## src/rtl/keypad_entry_ctrl.sv

```systemverilog
// Keypad entry controller: debounces scanner presses, builds a BCD entry
// buffer from digit/backspace/clear keys, and hands off committed entries
// through a valid/ack pair.
module keypad_entry_ctrl #(
  parameter int MAX_DIGITS     = 4,
  parameter int RELEASE_CYCLES = 4
) (
  input  logic        clk,
  input  logic        rst,
  input  logic        key_ready,
  input  logic [4:0]  key_value,
  input  logic        out_ack,
  output logic [15:0] digits,
  output logic [2:0]  digit_cnt,
  output logic [15:0] entry_data,
  output logic        entry_valid,
  output logic        key_pulse,
  output logic        overflow_err
);

  // Nibbles above MAX_DIGITS are forced to zero on every digit shift-in.
  localparam logic [31:0] MASK32   = (32'h1 << (4 * MAX_DIGITS)) - 32'h1;
  localparam logic [15:0] DIG_MASK = MASK32[15:0];

  typedef enum logic [1:0] {ST_ARMED, ST_HELD, ST_OUT} state_t;

  state_t      r_state;
  state_t      w_state_nxt;
  logic        r_sync_p0;
  logic        r_sync_p1;
  logic        r_sync_prev;
  logic [1:0]  r_prime;
  logic [7:0]  r_rel_cnt;
  logic [7:0]  w_rel_nxt;
  logic [15:0] r_digits;
  logic [15:0] w_digits_nxt;
  logic [2:0]  r_digit_cnt;
  logic [2:0]  w_cnt_nxt;
  logic [15:0] r_entry;
  logic [15:0] w_entry_nxt;
  logic        r_valid;
  logic        w_valid_nxt;
  logic        r_pulse;
  logic        w_pulse_nxt;
  logic        r_ovf;
  logic        w_ovf_nxt;
  logic        w_press;

  // Two-flop synchronizer plus edge history. The history flop resets high and
  // only starts following the synchronizer once the chain holds real samples,
  // so a key still held across reset release is never seen as a new press.
  always_ff @(posedge clk or posedge rst) begin
    if (rst) begin
      r_sync_p0   <= 1'b0;
      r_sync_p1   <= 1'b0;
      r_sync_prev <= 1'b1;
      r_prime     <= 2'b00;
    end else begin
      r_sync_p0   <= key_ready;
      r_sync_p1   <= r_sync_p0;
      r_prime     <= {r_prime[0], 1'b1};
      if (r_prime[1]) begin
        r_sync_prev <= r_sync_p1;
      end
    end
  end

  assign w_press = r_sync_p1 & ~r_sync_prev;

  // State register.
  always_ff @(posedge clk or posedge rst) begin
    if (rst) begin
      r_state <= ST_ARMED;
    end else begin
      r_state <= w_state_nxt;
    end
  end

  // Next-state, key decode and buffer update.
  always_comb begin
    w_state_nxt  = r_state;
    w_rel_nxt    = r_rel_cnt;
    w_digits_nxt = r_digits;
    w_cnt_nxt    = r_digit_cnt;
    w_entry_nxt  = r_entry;
    w_valid_nxt  = r_valid;
    w_pulse_nxt  = 1'b0;
    w_ovf_nxt    = 1'b0;
    case (r_state)
      ST_ARMED: begin
        if (w_press) begin
          w_pulse_nxt = 1'b1;
          w_state_nxt = ST_HELD;
          w_rel_nxt   = 8'd0;
          if (key_value <= 5'd9) begin
            if (r_digit_cnt < 3'(MAX_DIGITS)) begin
              w_digits_nxt = {r_digits[11:0], key_value[3:0]} & DIG_MASK;
              w_cnt_nxt    = r_digit_cnt + 3'd1;
            end else begin
              w_ovf_nxt = 1'b1;
            end
          end else if (key_value == 5'd10) begin
            if (r_digit_cnt != 3'd0) begin
              w_digits_nxt = {4'h0, r_digits[15:4]};
              w_cnt_nxt    = r_digit_cnt - 3'd1;
            end
          end else if (key_value == 5'd11) begin
            w_digits_nxt = 16'h0000;
            w_cnt_nxt    = 3'd0;
          end else if (key_value == 5'd14) begin
            if (r_digit_cnt != 3'd0) begin
              w_entry_nxt  = r_digits;
              w_valid_nxt  = 1'b1;
              w_digits_nxt = 16'h0000;
              w_cnt_nxt    = 3'd0;
              w_state_nxt  = ST_OUT;
            end
          end
        end
      end
      ST_HELD: begin
        if (r_sync_p1) begin
          w_rel_nxt = 8'd0;
        end else if (r_rel_cnt + 8'd1 == 8'(RELEASE_CYCLES)) begin
          w_rel_nxt   = 8'd0;
          w_state_nxt = ST_ARMED;
        end else begin
          w_rel_nxt = r_rel_cnt + 8'd1;
        end
      end
      ST_OUT: begin
        if (out_ack) begin
          w_valid_nxt = 1'b0;
          w_rel_nxt   = 8'd0;
          w_state_nxt = ST_HELD;
        end
      end
      default: begin
        w_state_nxt = ST_ARMED;
      end
    endcase
  end

  // Datapath and output registers.
  always_ff @(posedge clk or posedge rst) begin
    if (rst) begin
      r_rel_cnt   <= 8'd0;
      r_digits    <= 16'h0000;
      r_digit_cnt <= 3'd0;
      r_entry     <= 16'h0000;
      r_valid     <= 1'b0;
      r_pulse     <= 1'b0;
      r_ovf       <= 1'b0;
    end else begin
      r_rel_cnt   <= w_rel_nxt;
      r_digits    <= w_digits_nxt;
      r_digit_cnt <= w_cnt_nxt;
      r_entry     <= w_entry_nxt;
      r_valid     <= w_valid_nxt;
      r_pulse     <= w_pulse_nxt;
      r_ovf       <= w_ovf_nxt;
    end
  end

  assign digits       = r_digits;
  assign digit_cnt    = r_digit_cnt;
  assign entry_data   = r_entry;
  assign entry_valid  = r_valid;
  assign key_pulse    = r_pulse;
  assign overflow_err = r_ovf;

endmodule

```

## config.mk

```make
export PLATFORM = ihp-sg13g2
export DESIGN_NAME = keypad_entry_ctrl
export DESIGN_NICKNAME = d
export VERILOG_FILES = /design/src/rtl/keypad_entry_ctrl.sv
export SDC_FILE = /design/constraint.sdc
export NUM_CORES = 1
export LEC_CHECK = 0
export ABC_AREA = 1
export BUFFER_PORTS_ARGS = -buffer_cell sg13g2_buf_2
export CORE_UTILIZATION = 55
export DETAILED_ROUTE_END_ITERATION = 16
export PLACE_DENSITY = 0.81
export SLEW_MARGIN = 10
export SYNTH_ARGS = -nofsm -noshare
export SYNTH_HDL_FRONTEND = slang
export SYNTH_SLANG_ARGS = --single-unit
```

## constraint.sdc

```tcl
create_clock -name clk -period 3.3 [get_ports clk]
set_input_delay 0.165 -clock clk [delete_from_list [all_inputs] [get_ports clk]]
set_output_delay 0.165 -clock clk [all_outputs]
set_load 0.02 [all_outputs]
```

==> results.sh, run 1 <==
export IMPL_setup_viol=0
export IMPL_fin_cells=312
export IMPL_holdWs_ns=0.147
export IMPL_multiInputGateArea_sq_um=1450
export IMPL_register_area_sq_um=2600
export IMPL_clkTransAtPathRegs_ns=0.05
export IMPL_firstDrtPassIters=4
export IMPL_viasPerCell=5.82
export IMPL_clock_root_buffer="buf_4"
export IMPL_dpl_hpwl_microns=5680
export IMPL_dp_cells=299
export IMPL_synthCells=241
export IMPL_setup_tns_final_ns=0
export IMPL_fp_dieArea_sq_um=15200
export IMPL_min_path_type="input port to flip-flop"
export IMPL_drtIter0Drc=98
export IMPL_min_period_ns=1.44
export IMPL_synth_top_cell_area_share=0.604
export IMPL_worstPathRequired_ns=3.40
export IMPL_hold_depth=4
export IMPL_nFillCells=382
export IMPL_antenna_cells=0
export IMPL_syn_area_sq_um=4300
export IMPL_cts_setup_buffers=0
export IMPL_post_route_util=0.646
export IMPL_die_y_microns=123
export IMPL_grt_pass1_wl_microns=11600
export IMPL_coreArea_sq_um=7640
export IMPL_area_growth_pct=14.8
export IMPL_ys_seq_elements=53
export IMPL_grt_util_all_layers=0.0680
export IMPL_antenna_found_initial=0
export IMPL_slew_violations=0
export IMPL_dominantRegCellSynth="dfrbpq_1"
export IMPL_path_max_fanout=8
export IMPL_synthTopCellsByCount="dfrbpq_1 (53), nand2_1 (37), o21ai_1 (29)"
export IMPL_cts_made_buffers=9
export IMPL_power_total_mw=1.56
export IMPL_slew_headroom=0.909
export IMPL_clk_path_buf_depth=2
export IMPL_p_leak_nw=194
export IMPL_io_buffers=46
export IMPL_drv_fanout=0
export IMPL_synth_area_top_cells="dfrbpq_1 (60%), nand2_1 (6.2%), o21ai_1 (6.1%), mux2_1 (4.2%), a22oi_1 (3.3%)"
export IMPL_pin_count=47
export IMPL_worst_ep_arrival_time_ns=1.54
export IMPL_syn_avg_cell_area_sq_um=17.8
export IMPL_status="finished clean"
export IMPL_routedWlPerCell_microns=23.1
export IMPL_yosys_warnings=1
export IMPL_ant_nets=0
export IMPL_hold_viol_final=0
export IMPL_synth_area_leader_cell="dfrbpq_1"
export IMPL_fmax_ghz=0.697
export IMPL_cts_tree="done"
export IMPL_worst_slew_pin_slew_ns=0.228
export IMPL_grt_max_degree=9
export IMPL_nWellTaps=0
export IMPL_r2r_cells=10
export IMPL_synthDistinctLibCells=25
export IMPL_crit_type="flip-flop to flip-flop"
export IMPL_power_per_cell_area_nw_per_um2=316
export IMPL_grt_ovfl_total=0
export IMPL_htree_num_levels=3
export IMPL_fp_dieW_microns=123
export IMPL_cp_common_cell="buf_1"
export IMPL_clock_latency_ns=0.24
export IMPL_max_cap_viol_count=0
export IMPL_grt_pass1_vias=1836
export IMPL_final_nets=320
export IMPL_period_share=0.435
export IMPL_crit_path_end_kind="flip-flop"
export IMPL_routed_wl_microns=7200
export IMPL_numClockSinks=53
export IMPL_drc=0
export IMPL_syn_nets=250
export IMPL_fin_skew_ns=0.00342
export IMPL_via_count=1815
export IMPL_max_stage_delay_ns=0.21
export IMPL_row_count=23
export IMPL_ir_worst_vdd_v=0.00423
export IMPL_gp_congestion=0.492
export IMPL_grt_setup_unrepaired="no"
export IMPL_synth_most_common_cell="dfrbpq_1"
export IMPL_start_kind="flip-flop"
export IMPL_start_util=0.563
export IMPL_critPathSlowestCell="dfrbpq_1"
export IMPL_drive_above_1_share=0.215
export IMPL_crit_chain="nor2_2 -> inv_1 -> nor2_1 -> inv_1 -> a21oi_1 -> nand2_2 -> buf_1 -> buf_1 -> buf_1 -> o21ai_1"
export IMPL_yosysSeqAreaShare=0.604
==> sequential cells by signal (all words and copies together) (netlist names) <==
signal and cells:
entry_valid 1, r_sync_p1 1, entry_data 16, r_state 2
r_rel_cnt 8, key_pulse 1, overflow_err 1, r_sync_prev 1
r_sync_p0 1, digits 16, r_prime 2, digit_cnt 3
==> power breakdown <==
group / total (mW) / switching, mW / internal [mW]
clock: 0.238 / 0.135 / 0.103
combinational: 0.271 / 0.171 / 0.0996
sequential: 1.05 / 0.0534 / 0.998
total: 1.56 / 0.360 / 1.20
==> through the flow <==
step                      worst slack [ns]  cell area [sq um]
after global routing                  1.70               4940
after detailed placement              1.68               4770
after global placement                1.78               4770
final                                 1.86               4940
after CTS                             1.84               4920
after floorplan                       2.00               4300
==> layer usage <==
metal,vias to the layer above,global-route usage,routed length (microns)
Metal2,800,0.180,3980
Metal1,992,-,-
Metal5,-,0,0
Metal4,0,0,128
Metal3,23,0.102,3090
==> kinds of logic (layout without fill, tap and decap cells) <==
kind of cell,count (synthesis),after routing,synth area share
compound gates,57,57,0.127
simple gates,81,81,0.157
mux,10,10,0.0422
buf+inv,36,107,0.0574
xor+xnor,3,3,0.0101
other cells,1,1,0.00169
flops,53,53,0.604
==> critical path: cells and delay by family, from the launching register on <==
family	cells	cell delay (ns)
AOI/OAI and AO/OA	2	0.22
buffers and inverters	5	0.59
DFF	1	0.21
and+or+nand+nor	3	0.30
==> final cells by class <==
class                      count  area share
sequential                    53       0.526
timing repair buffer          67       0.117
clock inverter                 3     0.00331
clock buffer                   9      0.0265
inverter                      28      0.0320
multi-input combinational    151       0.294
tie                            1     0.00147
==> worst paths after layout <==
kind,start,slack (ns),to
setup / recovery,r_state[0]$_DFFE_PP0P_,1.86,digits[1]$_DFFE_PP0P_
hold reg to reg,r_sync_p0$_DFF_PP0_,0.20,r_sync_p1$_DFF_PP0_
max in group asynchronous,rst,2.40,digit_cnt[1]$_DFFE_PP0P_
min in group asynchronous,rst,0.27,digits[6]$_DFFE_PP0P_
setup reg to reg,r_state[0]$_DFFE_PP0P_,1.86,digits[1]$_DFFE_PP0P_
hold / removal,out_ack,0.15,r_state[1]$_DFFE_PP0P_
==> what timing repair did <==
| action | 4_1_cts | 5_1_grt |
|---|---|---|
| hold endpoints to repair | 0 | 1 |
| setup endpoints to repair | 0 | 0 |
| gates resized for setup | 0 | 0 |
| hold buffers | 0 | 1 |
==> cell usage in the layout, fill, tap and decap left out <==
cell type / n
nor4_1: 2
inv_1: 28
nand2_1: 37
dlygate4sd3_1: 1
a22oi_1: 13
a21oi_1: 13
nor2b_1: 2
buf_2: 46
tiehi: 1
a21o_1: 2
dfrbpq_1: 53
o21ai_1: 29
buf_1: 20
inv_2: 3
nor2_2: 4
nor3_1: 6
xnor2_1: 3
mux2_1: 10
buf_4: 9
nor2_1: 13
nor3_2: 1
nand4_1: 2
nand3_1: 10
nand2_2: 3
nand2b_2: 1
Power figures use the tool's default switching activity.
==> inputs of run 2 (changes only) <==
- clock period: 3.3 -> 1.4 ns (I/O delays scaled with it)
==> run 2 against run 1 <==
Effect of this change: first-iteration DRC count decreased by 28%; register-to-register slack got worse by 1.7 ns; count of clock-buffer cells in the layout is the same; total power increased by 140%; combinational power is 140% higher; clock skew rose by 0.0015 ns; core utilization grew 0.43 points; wire length up 1.8%; maximum frequency grew 13%; critical endpoint is now entry_data[5]$_DFFE_PP0P_; largest power group unchanged; highest routed layer unchanged.
==> results.sh, run 2 (synthesis gave the netlist of run 1 again) <==
export IMPL_firstDrtPassIters=4
export IMPL_max_cap_viol_count=0
export IMPL_slew_headroom=0.903
export IMPL_cts_setup_buffers=0
export IMPL_holdWs_ns=0.0610
export IMPL_clkTransAtPathRegs_ns=0.05
export IMPL_crit_path_end_kind="flip-flop"
export IMPL_path_max_fanout=8
export IMPL_viasPerCell=5.85
export IMPL_worstPathRequired_ns=1.51
export IMPL_worst_ep_arrival_time_ns=1.37
export IMPL_min_path_type="input port to flip-flop"
export IMPL_area_growth_pct=15.6
export IMPL_grt_max_degree=9
export IMPL_dpl_hpwl_microns=5740
export IMPL_cts_repair_resized=0
export IMPL_nWellTaps=0
export IMPL_power_frac_clock=0.151
export IMPL_setup_ws_ns=0.135
export IMPL_place_area_sq_um=4810
export IMPL_drc=0
export IMPL_fp_dieArea_sq_um=15200
export IMPL_slew_violations=0
export IMPL_coreArea_sq_um=7640
export IMPL_start_kind="flip-flop"
export IMPL_fp_dieW_microns=123
export IMPL_drive_above_1_share=0.218
export IMPL_via_count=1849
export IMPL_ant_nets=0
export IMPL_setup_viol=0
export IMPL_fin_cells=316
export IMPL_antenna_found_initial=0
export IMPL_grt_pass1_vias=1910
export IMPL_p_int_mw=2.83
export IMPL_worst_slew_pin_slew_ns=0.243
export IMPL_dr_wl_metal3_microns=3070
export IMPL_p_sw_uw=838
export IMPL_power_per_cell_area_nw_per_um2=739
export IMPL_metal2_length_microns=4080
export IMPL_clk_path_buf_depth=2
export IMPL_drv_fanout=0
export IMPL_power_total_mw=3.67
export IMPL_switching_share=0.228
export IMPL_cts_tree="done"
export IMPL_clock_latency_ns=0.23
export IMPL_drtIter0Drc=71
export IMPL_pin_count=47
export IMPL_die_y_microns=123
export IMPL_wl_metal4_microns=173
export IMPL_period_share=0.904
export IMPL_antenna_cells=0
export IMPL_grt_ovfl_total=0
export IMPL_routedWlPerCell_microns=23.2
export IMPL_min_period_ns=1.26
export IMPL_cts_made_buffers=9
export IMPL_row_count=23
export IMPL_status="finished clean"
export IMPL_grt_pass1_wl_microns=11800
export IMPL_gp_congestion=0.488
export IMPL_fin_skew_ns=0.00489
export IMPL_crit_type="flip-flop to flip-flop"
export IMPL_io_buffers=46
export IMPL_ir_worst_vdd_v=0.0155
export IMPL_numClockSinks=53
export IMPL_layout_commonest_cell="dfrbpq_1"
export IMPL_place_ws_ns=0.156
export IMPL_layout_common_cells="dfrbpq_1 (53), buf_2 (48), nand2_1 (37), o21ai_1 (29), inv_1 (28)"
export IMPL_setup_tns_final_ns=0
export IMPL_dp_cells=303
export IMPL_ctsHoldBuffers=1
export IMPL_p_comb_frac=0.174
export IMPL_htree_num_levels=3
export IMPL_final_nets=324
export IMPL_grt_setup_unrepaired="no"
export IMPL_hold_viol_final=0
export IMPL_grt_util_all_layers=0.0683
export IMPL_start_util=0.563
export IMPL_clock_root_buffer="buf_4"
export IMPL_post_route_util=0.651
export IMPL_p_leak_nw=194
export IMPL_fmax_ghz=0.791
export IMPL_p_seq_frac=0.675
export IMPL_final_area_sq_um=4970
export IMPL_routed_wl_microns=7330
run 2: critical path, cell delays in order, from the launching register on:
cell and delay (ns):
dfrbpq_1 0.23, nor2_1 0.09, nand2_1 0.05, nand3_1 0.09
nand2b_2 0.15, nor2_2 0.06, nand2_2 0.11, buf_1 0.20
mux2_1 0.17
run 2: power groups by stage:
stage          registers, mW  clock network [mW]  logic, mW
2_1_floorplan           2.58                   0      0.322
3_3_place_gp            2.50                   0      0.630
3_5_place_dp            2.51                   0      0.643
4_1_cts                 2.48               0.571      0.648
5_1_grt                 2.50               0.621      0.711
6_report                2.48               0.555      0.640
run 2: area by class of cell:
class	instances	area [sq um]
fill	378	2670
sequential	53	2600
multi-input combinational	151	1450
timing repair buffer	71	611
inverter	28	158
clock buffer	9	131
clock inverter	3	16.3
tie	1	7.26
run 2: layer usage:
layer,track usage,vias to the layer above,part of all wire
Metal5,0,-,0
Metal4,0,0,0.024
Metal3,0.103,41,0.42
Metal2,0.181,806,0.56
Metal1,-,1002,-
run 2: path summary, 6_finish.rpt:
kind | slack (ns) | cells past startpoint | endpoint | startpoint
max in group asynchronous | 0.83 | 4 | r_sync_p1$_DFF_PP0_ | rst
setup reg to reg | 0.14 | 8 | entry_data[5]$_DFFE_PP0P_ | digit_cnt[0]$_DFFE_PP0P_
hold / removal | 0.06 | 4 | r_state[1]$_DFFE_PP0P_ | out_ack
min in group asynchronous | 0.12 | 2 | digit_cnt[2]$_DFFE_PP0P_ | rst
setup / recovery | 0.14 | 8 | entry_data[5]$_DFFE_PP0P_ | digit_cnt[0]$_DFFE_PP0P_
hold reg to reg | 0.20 | 0 | r_sync_p1$_DFF_PP0_ | r_sync_p0$_DFF_PP0_
